File: config.mk
export PLATFORM = asap7
export DESIGN_NAME = gate_deadtime_flat
export DESIGN_NICKNAME = d
export VERILOG_FILES = /design/src/rtl/gate_deadtime_if.sv /design/src/rtl/gate_deadtime.sv /design/src/flat_wrapper.sv
export SDC_FILE = /design/constraint.sdc
export NUM_CORES = 1
export LEC_CHECK = 0
export ABC_AREA = 1
export BUFFER_PORTS_ARGS = -buffer_cell BUFx2_ASAP7_75t_R
export CORE_MARGIN = 1.2
export CORE_UTILIZATION = 54
export CORNER = TC
export DETAILED_ROUTE_END_ITERATION = 8
export PLACE_DENSITY = 0.78
export SLEW_MARGIN = 25
export SYNTH_ARGS = -nofsm -noshare
export SYNTH_HDL_FRONTEND = slang
export SYNTH_SLANG_ARGS = --single-unit
File: constraint.sdc
# times in ps, capacitances in fF
create_clock -name clk -period 227 [get_ports clk]
set_input_delay 22.7 -clock clk [delete_from_list [all_inputs] [get_ports clk]]
set_output_delay 22.7 -clock clk [all_outputs]
set_load 2 [all_outputs]
File: src/rtl/gate_deadtime_if.sv
// Gate driver bus: enable, bridge requests, dead time, fault in/clear,
// gate drives and latched fault flag.
interface gate_deadtime_if;
  logic       ena;
  logic [7:0] rgz;
  logic [7:0] dtc;
  logic       fli;
  logic       clr;
  logic [7:0] gtz;
  logic       flt;

  modport master (
    output ena, rgz, dtc, fli, clr,
    input  gtz, flt
  );

  modport slave (
    input  ena, rgz, dtc, fli, clr,
    output gtz, flt
  );
endinterface

File: src/rtl/gate_deadtime.sv
// Three-phase gate driver with dead-time insertion and fault latch.
// Phase map on rgz/gtz: [5:4]=A{H,L}, [3:2]=B{H,L}, [1:0]=C{H,L}.
// Optional macro SHOOT_FAULT_EN: an illegal (11) request while enabled
// latches the fault; otherwise it is treated as off for that phase only.
module gate_deadtime #(
  parameter int unsigned DT_MIN = 2
) (
  input logic          clk,
  input logic          rst,
  gate_deadtime_if.slave bus
);

  // DT_MIN must be at least 1; a zero setting is floored to 1 so the
  // break-before-make gap can never collapse.
  localparam logic [7:0] DT_FLOOR = (DT_MIN < 1) ? 8'd1 : 8'(DT_MIN);

  // Encoding is {H,L} so each gate pin is a state flop bit directly.
  typedef enum logic [1:0] {
    OFF  = 2'b00,
    ON_L = 2'b01,
    ON_H = 2'b10
  } phase_t;

  logic [5:0] rgz_q;
  logic       fli_q;
  logic       clr_q;
  logic       flt;

  phase_t     state    [3];
  phase_t     state_nx [3];
  logic [7:0] cnt      [3];
  logic [7:0] cnt_nx   [3];

  logic [2:0] req_h;
  logic [2:0] req_l;
  logic [2:0] illegal;
  logic [7:0] td;
  logic       fault_set;
  logic       fault_clr;
  logic       block;

  logic       unused_rgz_hi;
  assign unused_rgz_hi = ^bus.rgz[7:6];

  // Input stage: requests, fault and clear are registered once.
  always_ff @(posedge clk or posedge rst) begin
    if (rst) begin
      rgz_q <= '0;
      fli_q <= 1'b0;
      clr_q <= 1'b0;
    end else begin
      rgz_q <= bus.rgz[5:0];
      fli_q <= bus.fli;
      clr_q <= bus.clr;
    end
  end

  // Request decode, dead-time clamp and fault set/clear conditions.
  always_comb begin
    req_h   = '0;
    req_l   = '0;
    illegal = '0;
    for (int unsigned i = 0; i < 3; i++) begin
      req_h[i]   =  rgz_q[2*i+1] & ~rgz_q[2*i];
      req_l[i]   = ~rgz_q[2*i+1] &  rgz_q[2*i];
      illegal[i] =  rgz_q[2*i+1] &  rgz_q[2*i];
    end
    td = (bus.dtc < DT_FLOOR) ? DT_FLOOR : bus.dtc;
`ifdef SHOOT_FAULT_EN
    fault_set = fli_q | (bus.ena & (|illegal));
`else
    fault_set = fli_q;
`endif
    fault_clr = clr_q & ~fli_q & ~(|illegal);
    block     = ~bus.ena | flt | fault_set;
  end

  // Fault latch; set has priority over clear.
  always_ff @(posedge clk or posedge rst) begin
    if (rst) begin
      flt <= 1'b0;
    end else if (fault_set) begin
      flt <= 1'b1;
    end else if (fault_clr) begin
      flt <= 1'b0;
    end
  end

  // Per-phase state and dead counter registers.
  always_ff @(posedge clk or posedge rst) begin
    if (rst) begin
      for (int unsigned i = 0; i < 3; i++) begin
        state[i] <= OFF;
        cnt[i]   <= '0;
      end
    end else begin
      for (int unsigned i = 0; i < 3; i++) begin
        state[i] <= state_nx[i];
        cnt[i]   <= cnt_nx[i];
      end
    end
  end

  // Per-phase next state: leave ON loads the dead time; OFF counts down
  // (even while disabled) and only re-enters ON once the count is zero.
  always_comb begin
    for (int unsigned i = 0; i < 3; i++) begin
      state_nx[i] = state[i];
      cnt_nx[i]   = cnt[i];
      case (state[i])
        ON_H: begin
          if (!req_h[i] || block) begin
            state_nx[i] = OFF;
            cnt_nx[i]   = td;
          end
        end
        ON_L: begin
          if (!req_l[i] || block) begin
            state_nx[i] = OFF;
            cnt_nx[i]   = td;
          end
        end
        default: begin
          state_nx[i] = OFF;
          if (cnt[i] != '0) begin
            cnt_nx[i] = cnt[i] - 8'd1;
          end else if (!block) begin
            if (req_h[i]) begin
              state_nx[i] = ON_H;
            end else if (req_l[i]) begin
              state_nx[i] = ON_L;
            end
          end
        end
      endcase
    end
  end

  // Gate drives come straight from the state flops.
  always_comb begin
    bus.gtz = {2'b00, state[2], state[1], state[0]};
    bus.flt = flt;
  end

endmodule
File: src/flat_wrapper.sv
// flat-port wrapper written by rule: the top's interface ports become plain ports
module gate_deadtime_flat 
#(
  parameter int unsigned DT_MIN = 2
)
  (clk, rst, bus_ena, bus_rgz, bus_dtc, bus_fli, bus_clr, bus_gtz, bus_flt);
  gate_deadtime_if bus_i ();
  input logic clk;
  input logic rst;
  input wire logic [$bits(bus_i.ena)-1:0] bus_ena;
  input wire logic [$bits(bus_i.rgz)-1:0] bus_rgz;
  input wire logic [$bits(bus_i.dtc)-1:0] bus_dtc;
  input wire logic [$bits(bus_i.fli)-1:0] bus_fli;
  input wire logic [$bits(bus_i.clr)-1:0] bus_clr;
  output wire logic [$bits(bus_i.gtz)-1:0] bus_gtz;
  output wire logic [$bits(bus_i.flt)-1:0] bus_flt;
  assign bus_i.ena = bus_ena;
  assign bus_i.rgz = bus_rgz;
  assign bus_i.dtc = bus_dtc;
  assign bus_i.fli = bus_fli;
  assign bus_i.clr = bus_clr;
  assign bus_gtz = bus_i.gtz;
  assign bus_flt = bus_i.flt;
  gate_deadtime #(.DT_MIN(DT_MIN)) u_core (.clk(clk), .rst(rst), .bus(bus_i));
endmodule
## Word level (Yosys, flattened, before mapping)

Index checks and enable logic that the tools add are counted.

| cells by class | value |
|---|---|
| $add $sub $neg | 3 |
| $mul | 0 |
| divide/modulo/power cells | 0 |
| $lt $le $gt $ge | 1 |
| equality and inequality tests | 12 |
| shift-type cells | 0 |
| mux-type cells | 36 |
| bitwise logic cells | 22 |
| reductions and logical operators | 26 |

Operators by type and width:

| cell | number |
|---|---|
| 2-to-1 mux 8 bit | 10 |
| case mux 8 bit (2 select lines) | 3 |
| 2-to-1 mux 2 bit | 15 |
| nonzero test 8 bit | 3 |
| subtractor 8 x 1 -> 8 bit (second input constant) | 3 |
| inequality test 2 x 1 -> 1 bit (second input constant) | 6 |
| case mux 2 bit (2 select lines) | 3 |
| bitwise AND 1 bit | 11 |
| inverter 1 bit | 9 |
| AND reduction 3 bit | 3 |
| nonzero test 3 bit | 3 |
| less-than comparator 8 x 2 -> 1 bit (second input constant) | 1 |
| == test 2 x 1 -> 1 bit (second input constant) | 3 |
| == test 2 bit (second input constant) | 3 |
| logical NOT 1 bit | 6 |
| logical OR 1 bit | 6 |
| AND reduction 2 bit | 3 |
| 2-to-1 mux 1 bit | 5 |
| OR reduction 3 bit | 1 |
| OR 1 bit | 2 |
| nonzero test 2 bit | 1 |

| word-level totals | value |
|---|---|
| flip-flop bits (word level) | 39 |
| bits in latches | 0 |
| RAM bits | 0 |
| bits in read-only memories | 0 |
| memories kept | 0 |

## Depth between registers and ports, before layout

Gate-level depths: netlist of the first run.

| logic depth | value |
|---|---|
| depth after elaboration | 7 |
| gate-level depth with buffers | 8 |
| gate-level depth less buffers | 7 |

## Worst setup path before layout of the first run

Ideal clock, no wire load.

| timing path | value |
|---|---|
| path type | register to register |
| from | register u_core.state (netlist bit u_core.bus.gtz[3]) |
| to | register u_core.cnt[10] (netlist bit) |
| arrival | 231.4 ps |
| data required time | 205.2 ps |
| setup slack | -26.2 ps |
| cell stages (with the launch flop) | 9 |
| period minus slack after synthesis | 253.2 ps |
| path through | DFFASRHQNx1 -> INVx3 -> NAND2x2 -> AND2x4 -> BUFx12f -> NAND3x2 -> NAND2x2 -> NAND2x2 -> NAND2x2 |

| on the way | value |
|---|---|
| cells in the longest elaborated chain, start to end | 3 |

Ends and longest elaborated chain:

| what | line | text |
|---|---|---|
| start, declared | gate_deadtime.sv:29 | `phase_t state [3];` |
| start signal, assigned by index | gate_deadtime.sv:98 | `state[i] <= state_nx[i];` |
| == test 2 x 1 -> 1 bit / == test 2 bit (equally long branches) | gate_deadtime.sv:110 | `case (state[i])` |
| inequality test 2 x 1 -> 1 bit (no line) / nonzero test 3 bit (equally long branches) | n/a |  |
| AND reduction 3 bit (no line) | n/a |  |
| end signal, assigned by index | gate_deadtime.sv:99 | `cnt[i] <= cnt_nx[i];` |
| end, declared | gate_deadtime.sv:31 | `logic [7:0] cnt [3];` |

Parallel ways exist; a longest one is shown, timed or not.
A chain may end at the register's enable or synchronous reset.

## Worst setup path after layout of the first run

Same ends and word-level chain as after synthesis.

==> impl_results.md, run 1 <==
* Launching point of the worst reg2reg path: u_core.bus.gtz[3]
* Dominant combinational cell family by area after synthesis: simple AND/OR/NAND/NOR gates
* Register area share after synthesis at 34.5%
* Total count of max-transition violations in the final report at 0
* Pin count of the biggest net entering global routing at 40
* Synthesis-stage register bit count at 39
* Top cells by area, synth: DFFASRHQNx1_ASAP7_75t_R 35%, OAI21x1_ASAP7_75t_R 13%, NAND2x1_ASAP7_75t_R 7.6%, NOR2x1_ASAP7_75t_R 5.5%, INVx1_ASAP7_75t_R 5.0%
* Critical Setup Path Class: register to register
* Vias in the first global route at between 3000 and 4000
* CTS Buf Count at 5
* CTS Root Buffer Type: BUFx2_ASAP7_75t_R
* Run status: finished, violations left
* Leading cell type in the layout, fill and taps excluded: BUFx3_ASAP7_75t_R
* Critical Path End Type: register
* Number of nets still failing antenna checks after routing at 0
* Post-route core utilization at roughly three quarters
* Number of distinct library cell variants in the gate-level netlist after synthesis at 30
* Die outline area at 128 sq um
* WL M2 at roughly 320 um
* Commonest non-fill, non-tap cells in the layout: 55 x BUFx3_ASAP7_75t_R, 51 x BUFx2_ASAP7_75t_R, 49 x OAI21x1_ASAP7_75t_R
* CTS H-Tree Depth at 2
* Violated checks: hold timing, setup timing
* Crit path time final at 253 ps
* All-layer global routing usage at under 10%
* Final Hold Viols at 8
* Simple-gate area share of the yosys netlist at between 20% and 30%
* Per-instance average area after synthesis at around 0.13 sq um
* Type of the most critical hold path: input port to async pin
* Area of the mapped netlist at ~43 sq um
* Final wirelength at ~1 mm
* Syn. warnings at 1
* Skew-Pair Late Insertion Delay at around 57 ps
* Peak Freq at 3950 MHz
* Count of pins on the block boundary at 30
* Dominant synthesized flop cell: DFFASRHQNx1_ASAP7_75t_R
* M3 layer wire length in the routed design at approximately 560 um
* Count of endpoints failing setup in the final report at 29
* Design Power at 1.13 mW
* Hold Slack at -2.63 ps
* Diodes inserted at 0
* Fraction of the cycle the final worst path needs at 111%
* Worst-case headroom to the max-slew limit at about three fifths
* TritonCTS Sinks at 39
* Total number of vias at 3403
* Sw Pwr at 0.480 mW
* DRC violations left at 0
* Final Net Count at 500
* Die Ht at between 10 and 15 um
* HPWL after DPL at roughly 640 um
* Synth async-reset ratio at 100%
* TritonCTS clock tree: built
* Sequential share of power at 28.8%
* TNS Setup at -505 ps
* Crit start category: register
* Synth Instances at 321
* Actual transition at the worst max-transition pin at 124 ps
* Part of the power in combinational logic at 60.2%
* Fraction of synthesized cell area in xor and xnor cells at 3.00%
* Post-Route Skew at about 6.6 ps
* Starting utilization of the core area at a little under three fifths
* Switching portion of total power at between 40% and 50%
* Cell accounting for the most synthesized area: DFFASRHQNx1_ASAP7_75t_R
* Iteration count of the initial detailed-routing pass at 4
* Initial detailed-routing violation count at between 70 and 80
* Internal power at ~0.65 mW
* Average vias per placed instance at 6.26
* # port buffers at 25
* Complex-gate fraction of the synthesized area at 25.4%
* Ratio of cells with drive above 1 in the final layout at between 40% and 50%
* Standard cell core area at 76.5 sq um
* FF-to-FF path depth at 8
* M4 routed wirelength at between 80 and 90 um
* Number of non-filler instances in the completed layout at 544
* Reg-to-reg setup timing slack at -26 ps
* Area growth from synthesis to final layout at 37.4%
* Arrival @ worst endpoint at a little under 300 ps
* Share of the synthesized area in the top cell type at 34.5%
* First-pass GRT wire length at around 1.5 mm
* Clock-pin transition on the worst setup and hold timing paths at between 40 and 50 ps
* Clk buf depth at 2
* Final Worst Setup Slack at -26.0 ps
* Adder-Cell Fraction of Synth Area at 0%
* Power density normalized to cell area at 19100 nW/um^2
* Lkg Pwr at about 52 nW
* Instance count after placement with tap cells included at about 500
* RePlAce Congestion at around 0.55
* Max-Cap Viols at 0
* FILL cells at between 300 and 400
* Die width at ~11 um
* Site row count at 32
* RSZ-0062 raised after global routing: yes
* Worst-path maximum fanout at 8
* Capturing point of the worst reg2reg path: u_core.cnt[10]
* Clock network fraction of total power at 10.9%
* Required time of the critical path at 268 ps
* Post-DR wirelength/cell at between 1.5 and 2 um
* Max VDD drop at ~5500 uV
* Final global-route overflow total at 0
## power by group through the flow
stage,combinational (mW),sequential [mW],clock (mW)
6_report,0.678,0.325,0.123
5_1_grt,0.710,0.329,0.127
4_1_cts,0.670,0.325,0.121
3_5_place_dp,0.660,0.331,0
3_3_place_gp,0.651,0.330,0
2_1_floorplan,0.506,0.339,0
## what timing repair did
item | 4_1_cts | 5_1_grt
setup buffers | 5 | 12
pin swaps | 10 | 24
resized for setup | 10 | 17
hold buffers | 24 | 0
endpoints found under the hold margin | 8 | 0
endpoints found under the setup margin | 27 | 33
## metal layers
metal  track usage, %  vias up  share of wire, %
M1                  -     1289                 -
M2               18.5     1878                32
M3               21.0      204                56
M4               2.08       32               8.6
M5               1.49        0               3.1
M6                  0        0                 0
M7                  0        -                 0
## sequential cells by signal, summed over array words and instances (netlist names)
signal and count:
u_core.cnt 24, u_core.bus.gtz 6, u_core.fault_set 1, u_core.bus.flt 1, u_core.clr_q 1, u_core.rgz_q 6
## layout make-up
type | instances | area, sq um | area share [%]
tie | 41 | 1.79 | 3.05
tap | 64 | 1.87 | 3.17
multi-input combinational | 216 | 26.2 | 44.6
sequential | 39 | 14.8 | 25.1
clock inverter | 2 | 0.175 | 0.297
timing repair buffer | 116 | 10.5 | 17.8
inverter | 60 | 2.93 | 4.98
clock buffer | 6 | 0.569 | 0.967
## synth_stat cells, types with 2 or more instances
| cell | count |
|---|---|
| OA21x2_ASAP7_75t_R | 9 |
| BUFx2_ASAP7_75t_R | 2 |
| INVx2_ASAP7_75t_R | 7 |
| AND2x4_ASAP7_75t_R | 3 |
| DFFASRHQNx1_ASAP7_75t_R | 39 |
| NOR2x1_ASAP7_75t_R | 27 |
| INVx1_ASAP7_75t_R | 49 |
| AND3x1_ASAP7_75t_R | 3 |
| NAND3x2_ASAP7_75t_R | 3 |
| NOR3x1_ASAP7_75t_R | 8 |
| NOR2x2_ASAP7_75t_R | 2 |
| NAND2x2_ASAP7_75t_R | 13 |
| AOI211x1_ASAP7_75t_R | 2 |
| XOR2x2_ASAP7_75t_R | 8 |
| AOI21x1_ASAP7_75t_R | 17 |
| INVx3_ASAP7_75t_R | 4 |
| AND2x2_ASAP7_75t_R | 3 |
| AO21x1_ASAP7_75t_R | 22 |
| NAND3x1_ASAP7_75t_R | 5 |
| NAND2x1_ASAP7_75t_R | 37 |
| OAI21x1_ASAP7_75t_R | 49 |
## logic make-up (layout without fill, tap and decap cells)
family,after synthesis,after routing
simple gates,109,109
compound gates,99,99
buf+inv,64,184
flops,39,39
xor+xnor,8,8
other cells,2,41
## through the flow
stage	setup slack, ps	instance area [sq um]
final	-26.0	58.8
after global placement	-10.4	53.2
after CTS	-18.2	56.7
after floorplan	-24.1	45.2
after detailed placement	-14.3	53.2
after global routing	-30.4	58.8
## worst max-delay path: stages (launching register included)
cell,delay (ps)
DFFASRHQNx1_ASAP7_75t_R,84
INVx3_ASAP7_75t_R,19
NAND2x2_ASAP7_75t_R,15
BUFx6f_ASAP7_75t_R,24
NOR3x2_ASAP7_75t_R,17
NOR2x2_ASAP7_75t_R,17
NAND2x2_ASAP7_75t_R,32
NAND2x2_ASAP7_75t_R,16
NAND2x2_ASAP7_75t_R,10
## worst max-delay path by stage
stage	startpoint	endpoint	slack (ps)
after global routing	u_core.bus.gtz[3]	u_core.cnt[10]	-30
after global placement	u_core.bus.gtz[2]	u_core.cnt[10]	-10
after floorplan	u_core.bus.gtz[3]	u_core.cnt[11]	-24
after detailed placement	u_core.bus.gtz[2]	u_core.cnt[10]	-14
final	u_core.bus.gtz[3]	u_core.cnt[10]	-26
after CTS	u_core.bus.gtz[2]	u_core.cnt[10]	-18
(Power assumes the default switching activity.)
==> run 2, diff against run 1 <==
Settings changed: CORE_UTILIZATION 54 to 55, PLACE_DENSITY 0.78 to 0.76.
Clock period 227 ps to 280 ps, I/O delays scaled along.
==> impl_results.md, run 2 (synthesized netlist as in run 1, its figures left out) <==
* Die outline area at 126 sq um (-1.4%)
* Count of endpoints failing setup in the final report at 0 (-100%)
* Worst-path maximum fanout at 10 (+2)
* Placement-stage cell area at 48.0 sq um (-9.8%)
* Routing usage on M4 at 2.15% (+0.076 points)
* Total count of max-transition violations in the final report at 0 (unchanged)
* Site row count at 32 (unchanged)
* Actual transition at the worst max-transition pin at 122 ps (-1.72 ps)
* Area growth from synthesis to final layout at 18.7%
* Design Power at 0.825 mW (-27%)
* Capturing point of the worst reg2reg path: u_core.cnt[10]
* Post-Route Skew at 6.01 ps (-0.592 ps)
* FF-to-FF path depth at 7 (-1)
* # port buffers at 25 (unchanged)
* Lkg Pwr at 36.5 nW (-29%)
* CTS H-Tree Depth at 2 (unchanged)
* Vias in the first global route at 2892 (-11%)
* RSZ-0062 raised after global routing: no
* Diodes inserted at 0 (unchanged)
* Clock-pin transition on the worst setup and hold timing paths at 40 ps (-3 ps)
* Arrival @ worst endpoint at 306 ps (+12 ps)
* Die Ht at 11.2 um (-0.72%)
* Peak Freq at 3760 MHz (-4.9%)
* RePlAce Congestion at 0.545 (-1.6%)
* Count of pins on the block boundary at 30 (unchanged)
* Commonest non-fill, non-tap cells in the layout: 54 x BUFx2_ASAP7_75t_R, 49 x INVx1_ASAP7_75t_R, 49 x OAI21x1_ASAP7_75t_R
* Average vias per placed instance at 6.10 (-2.4%)
* DP Worst Slack at 12.0 ps (+26.3 ps)
* Required time of the critical path at 320 ps (+52 ps)
* All-layer global routing usage at 8.11% (-0.87 points)
* Ratio of cells with drive above 1 in the final layout at 28.1% (-13 points)
* CTS Buf Count at 5 (unchanged)
* Final Cell Area at 50.8 sq um (-14%)
* Pin count of the biggest net entering global routing at 40 (unchanged)
* Run status: finished, final reports clean
* Max FFs per register at 24 (unchanged)
* Critical Path End Type: register
* Final Worst Setup Slack at 14.0 ps (+40.0 ps)
* Max VDD drop at 4990 uV (-8.9%)
* Max-Cap Viols at 0 (unchanged)
* Starting utilization of the core area at 56.7% (+0.69 points)
* DRC violations left at 0 (unchanged)
* TritonCTS Sinks at 39 (unchanged)
* Layer with the highest usage after global routing: M3
* Final global-route overflow total at 0 (unchanged)
* HPWL after DPL at 587 um (-8.8%)
* Most flops, register: u_core.cnt
* Power density normalized to cell area at 16200 nW/um^2 (-15%)
* Final Net Count at 440 (-12%)
* Skew-Pair Late Insertion Delay at 56 ps (about the same)
* First-pass GRT wire length at 1.31 mm (-11%)
* Iteration count of the initial detailed-routing pass at 4 (unchanged)
* FILL cells at 414 (+21%)
* TritonCTS clock tree: built
* Total number of vias at 2954 (-13%)
* Post-DR wirelength/cell at 1.61 um (-12%)
* CTS Root Buffer Type: BUFx2_ASAP7_75t_R
* Crit start category: register
* Launching point of the worst reg2reg path: u_core.bus.gtz[3]
* Critical Setup Path Class: register to register
* Worst-case headroom to the max-slew limit at 61.8% (+0.54 points)
* TNS Setup at 0 ps (+505 ps)
* Reg-to-reg setup timing slack at 14 ps (+40 ps)
* Fraction of the cycle the final worst path needs at 95.0% (-16 points)
* Final Hold Viols at 0 (-8)
* Post-route core utilization at 67.2% (-9.6 points)
* Number of nets still failing antenna checks after routing at 0 (unchanged)
* Initial detailed-routing violation count at 22 (-71%)
* M3 global-route usage at 18.1% (-3.0 points)
* Crit path time final at 266 ps (+13.0 ps)
* Final wirelength at 781 um (-22%)
* Leading cell type in the layout, fill and taps excluded: BUFx2_ASAP7_75t_R
* Die width at 11.2 um (-0.72%)
* Type of the most critical hold path: input port to async pin
* Standard cell core area at 75.6 sq um (-1.2%)
* M2 demand-to-capacity share in global routing at 17.3% (-1.2 points)
* Clk buf depth at 2 (unchanged)
[run 2: cell types whose count changed in the layout (fill, tap and decap cells not counted), moves of 4 or more]
cell / before / now
BUFx3_ASAP7_75t_R: 55 / 6
BUFx6f_ASAP7_75t_R: 14 / 1
NOR2x1_ASAP7_75t_R: 19 / 27
NOR2x2_ASAP7_75t_R: 10 / 2
NOR3x1_ASAP7_75t_R: 2 / 8
NOR3x2_ASAP7_75t_R: 7 / 1
NAND2x1_ASAP7_75t_R: 33 / 37
NAND2x2_ASAP7_75t_R: 17 / 13
[run 2: where the power goes]
part           internal, mW  switching [mW]
Sequential            0.221          0.0550
Clock                0.0370          0.0598
Combinational         0.209           0.243
Total                 0.467           0.358
[run 2: what timing repair did]
item,4_1_cts,5_1_grt
hold buffers,24,0
setup buffers,0,3
hold endpoints to repair,8,0
endpoints found under the setup margin,0,7
gates resized for setup,0,0
[run 2: worst max-delay path by stage]
stage / from / to / slack, ps / cells past startpoint
after global routing: u_core.bus.gtz[3] / u_core.cnt[10] / 2 / 7
after CTS: u_core.bus.flt / u_core.cnt[9] / 9 / 5
after detailed placement: u_core.bus.flt / u_core.cnt[9] / 12 / 5
after floorplan: u_core.bus.gtz[3] / u_core.cnt[10] / 27 / 8
after global placement: u_core.bus.flt / u_core.cnt[12] / 16 / 5
final: u_core.bus.gtz[3] / u_core.cnt[10] / 14 / 7
[run 2: per-layer routing]
metal | share of wire [%] | routed length (um)
M2 | 36 | 280
M3 | 54 | 419
M4 | 8.1 | 63
M5 | 2.3 | 18
M6 | 0 | 0
M7 | 0 | 0
[run 2: through the flow]
step,cells,hold WS (ps)
after global placement,449,33.4
after global routing,484,5.24
after CTS,481,7.22
after floorplan,360,17.6
final,484,4.96
after detailed placement,449,33.5
[run 2: final cells by class]
type                            instances  area [sq um]  share of cell area, %
Tie cell                               41          1.79                   3.53
Clock buffer                            6         0.569                   1.12
Multi-Input combinational cell        216          24.6                   48.3
Tap cell                               64          1.87                   3.67
Sequential cell                        39          14.8                   29.1
Clock inverter                          2         0.175                  0.344
Inverter                               60          2.84                   5.59
Timing Repair Buffer                   56          4.24                   8.35
[run 2: critical path, cell delays in order, from the launching register on]
cell and delay, ps:
DFFASRHQNx1_ASAP7_75t_R 80, INVx3_ASAP7_75t_R 15, NAND2x2_ASAP7_75t_R 23, AND2x4_ASAP7_75t_R 39, NAND3x2_ASAP7_75t_R 22, NAND2x2_ASAP7_75t_R 39, NAND2x2_ASAP7_75t_R 17, NAND2x2_ASAP7_75t_R 12
==> run 3, diff against run 2 <==
Settings changed: SETUP_SLACK_MARGIN set to 30.0.
==> impl_results.md, run 3 (synthesized netlist as in run 1, its figures left out) <==
* Final Net Count at 466 (+5.9%)
* RePlAce Congestion at 0.555 (+1.8%)
* TNS Setup at 0 ps (unchanged)
* Standard cell core area at 75.6 sq um (unchanged)
* Post-DR wirelength/cell at 1.59 um (-1.5%)
* Leading cell type in the layout, fill and taps excluded: BUFx2_ASAP7_75t_R
* Number of nets still failing antenna checks after routing at 0 (unchanged)
* M3 global-route usage at 18.1% (unchanged)
* Total count of max-transition violations in the final report at 0 (unchanged)
* Number of non-filler instances in the completed layout at 510 (+5.4%)
* Storage element area at 14.8 sq um (unchanged)
* HPWL after DPL at 564 um (-3.9%)
* Layer with the highest usage after global routing: M3
* Worst-path maximum fanout at 8 (-2)
* Final Cell Area at 53.5 sq um (+5.2%)
* Type of the most critical hold path: input port to async pin
* # port buffers at 25 (unchanged)
* Peak Freq at 3990 MHz (+6.2%)
* Part of the power in combinational logic at 57.3% (+2.5 points)
* Clock-pin transition on the worst setup and hold timing paths at 42 ps (+2 ps)
* Arrival @ worst endpoint at 289 ps (-17 ps)
* Routing usage on M4 at 2.31% (+0.16 points)
* Count of endpoints failing setup in the final report at 0 (unchanged)
* Diodes inserted at 0 (unchanged)
* DRC violations left at 0 (unchanged)
* Max VDD drop at 3630 uV (-27%)
* Clk buf depth at 2 (unchanged)
* Die outline area at 126 sq um (unchanged)
* Final Hold Viols at 0 (unchanged)
* Hold Slack at 2.82 ps (-2.14 ps)
* Ratio of cells with drive above 1 in the final layout at 33.2% (+5.1 points)
* Average vias per placed instance at 6.12 (+0.30%)
* Final wirelength at 811 um (+3.8%)
* FILL cells at 373 (-9.9%)
* Crit path time final at 250 ps (-15.5 ps)
* First-pass GRT wire length at 1.31 mm (about the same)
* Final Worst Setup Slack at 29.5 ps (+15.5 ps)
* Count of pins on the block boundary at 30 (unchanged)
* Post-Route Skew at 5.76 ps (-0.254 ps)
* Iteration count of the initial detailed-routing pass at 3 (-1)
* CTS Root Buffer Type: BUFx2_ASAP7_75t_R
* M2 demand-to-capacity share in global routing at 16.6% (-0.75 points)
* Skew-Pair Late Insertion Delay at 56 ps (about the same)
* Internal power at 0.467 mW (about the same)
* Launching point of the worst reg2reg path: u_core.bus.gtz[0]
* Clock network fraction of total power at 10.0% (-1.7 points)
* Starting utilization of the core area at 56.7% (unchanged)
* Area taken by multi-input logic gates at 25.1 sq um (+2.1%)
* Post-route core utilization at 70.8% (+3.5 points)
* All-layer global routing usage at 8.06% (-0.050 points)
* Max FFs per register at 24 (unchanged)
* Instance count after placement with tap cells included at 448 (-0.22%)
* TritonCTS Sinks at 39 (unchanged)
* Worst-case headroom to the max-slew limit at 57.7% (-4.1 points)
* Vias in the first global route at 2959 (+2.3%)
* Total number of vias at 3122 (+5.7%)
* Critical Setup Path Class: register to register
* RSZ-0062 raised after global routing: yes
* FF-to-FF path depth at 7 (unchanged)
* Critical Path End Type: register
* Fraction of the cycle the final worst path needs at 89.5% (-5.5 points)
* Max-Cap Viols at 0 (unchanged)
* Placement-stage cell area at 47.9 sq um (-0.18%)
* Area growth from synthesis to final layout at 24.9%
* Reg-to-reg setup timing slack at 30 ps (+16 ps)
* Commonest non-fill, non-tap cells in the layout: 54 x BUFx2_ASAP7_75t_R, 49 x INVx1_ASAP7_75t_R, 49 x OAI21x1_ASAP7_75t_R
* Sw Pwr at 0.367 mW (+2.7%)
* Capturing point of the worst reg2reg path: u_core.cnt[18]
* CTS H-Tree Depth at 2 (unchanged)
* DP Worst Slack at 20.1 ps (+8.09 ps)
* TritonCTS clock tree: built
* Sequential share of power at 32.6% (-0.8 points)
* Initial detailed-routing violation count at 49 (+120%)
* Die Ht at 11.2 um (unchanged)
* Most flops, register: u_core.cnt
* Required time of the critical path at 318 ps (-2 ps)
* Pin count of the biggest net entering global routing at 40 (unchanged)
* Actual transition at the worst max-transition pin at 135 ps (+13.3 ps)
* Run status: finished, final reports clean
* Die width at 11.2 um (unchanged)
* CTS Buf Count at 5 (unchanged)
* Crit start category: register
* Design Power at 0.834 mW (+1.2%)
* Switching portion of total power at 44.0% (+0.64 points)
* Final global-route overflow total at 0 (unchanged)
* Lkg Pwr at 41.4 nW (+13%)
* Power density normalized to cell area at 15600 nW/um^2 (-3.8%)
* Site row count at 32 (unchanged)
run 3: cell types whose count changed in the layout (fill, tap and decap cells not counted), sizes merged:
cell	change
BUF	+24
NAND3	+1
INV	+1
run 3: how the worst max path moves through the flow:
stage | from | end | cells past startpoint
final | u_core.bus.gtz[0] | u_core.cnt[18] | 7
after global routing | u_core.bus.gtz[1] | u_core.cnt[18] | 7
after CTS | u_core.bus.gtz[0] | u_core.cnt[21] | 7
after detailed placement | u_core.bus.flt | u_core.cnt[20] | 5
after global placement | u_core.bus.flt | u_core.cnt[20] | 5
after floorplan | u_core.bus.gtz[3] | u_core.cnt[11] | 7
run 3: critical path: stages, from the launching register on:
cell,delay (ps)
DFFASRHQNx1_ASAP7_75t_R,81
INVx2_ASAP7_75t_R,20
NAND2x2_ASAP7_75t_R,19
NOR3x1_ASAP7_75t_R,23
NOR2x1_ASAP7_75t_R,25
NAND2x2_ASAP7_75t_R,35
NAND2x1_ASAP7_75t_R,16
NAND2x1_ASAP7_75t_R,12
run 3: power by group through the flow:
stage | Combinational (mW) | Sequential, mW | Clock (mW)
finish | 0.478 | 0.272 | 0.0836
global route | 0.502 | 0.277 | 0.0892
CTS | 0.454 | 0.276 | 0.0852
detailed placement | 0.439 | 0.281 | 0
global placement | 0.435 | 0.279 | 0
floorplan | 0.407 | 0.275 | 0
run 3: layout make-up:
type	count	share of cell area [%]
clock buffer	5	0.682
sequential	39	27.6
tap	64	3.49
inverter	60	5.37
tie	41	3.35
timing repair buffer	81	12.1
multi-input combinational	217	46.9
clock inverter	3	0.436
run 3: repair_timing:
action,in CTS,in global routing
hold endpoints to repair,8,0
gates cloned,1,0
pin swaps,6,36
setup buffers,9,20
hold buffers,24,0
resized for setup,2,5
setup endpoints to repair,24,25
run 3: metal layers:
| layer | wire (um) | up-vias |
|---|---|---|
| M1 | - | 1227 |
| M2 | 290 | 1745 |
| M3 | 439 | 133 |
| M4 | 63 | 17 |
| M5 | 17 | 0 |
| M6 | 0 | 0 |
| M7 | 0 | - |
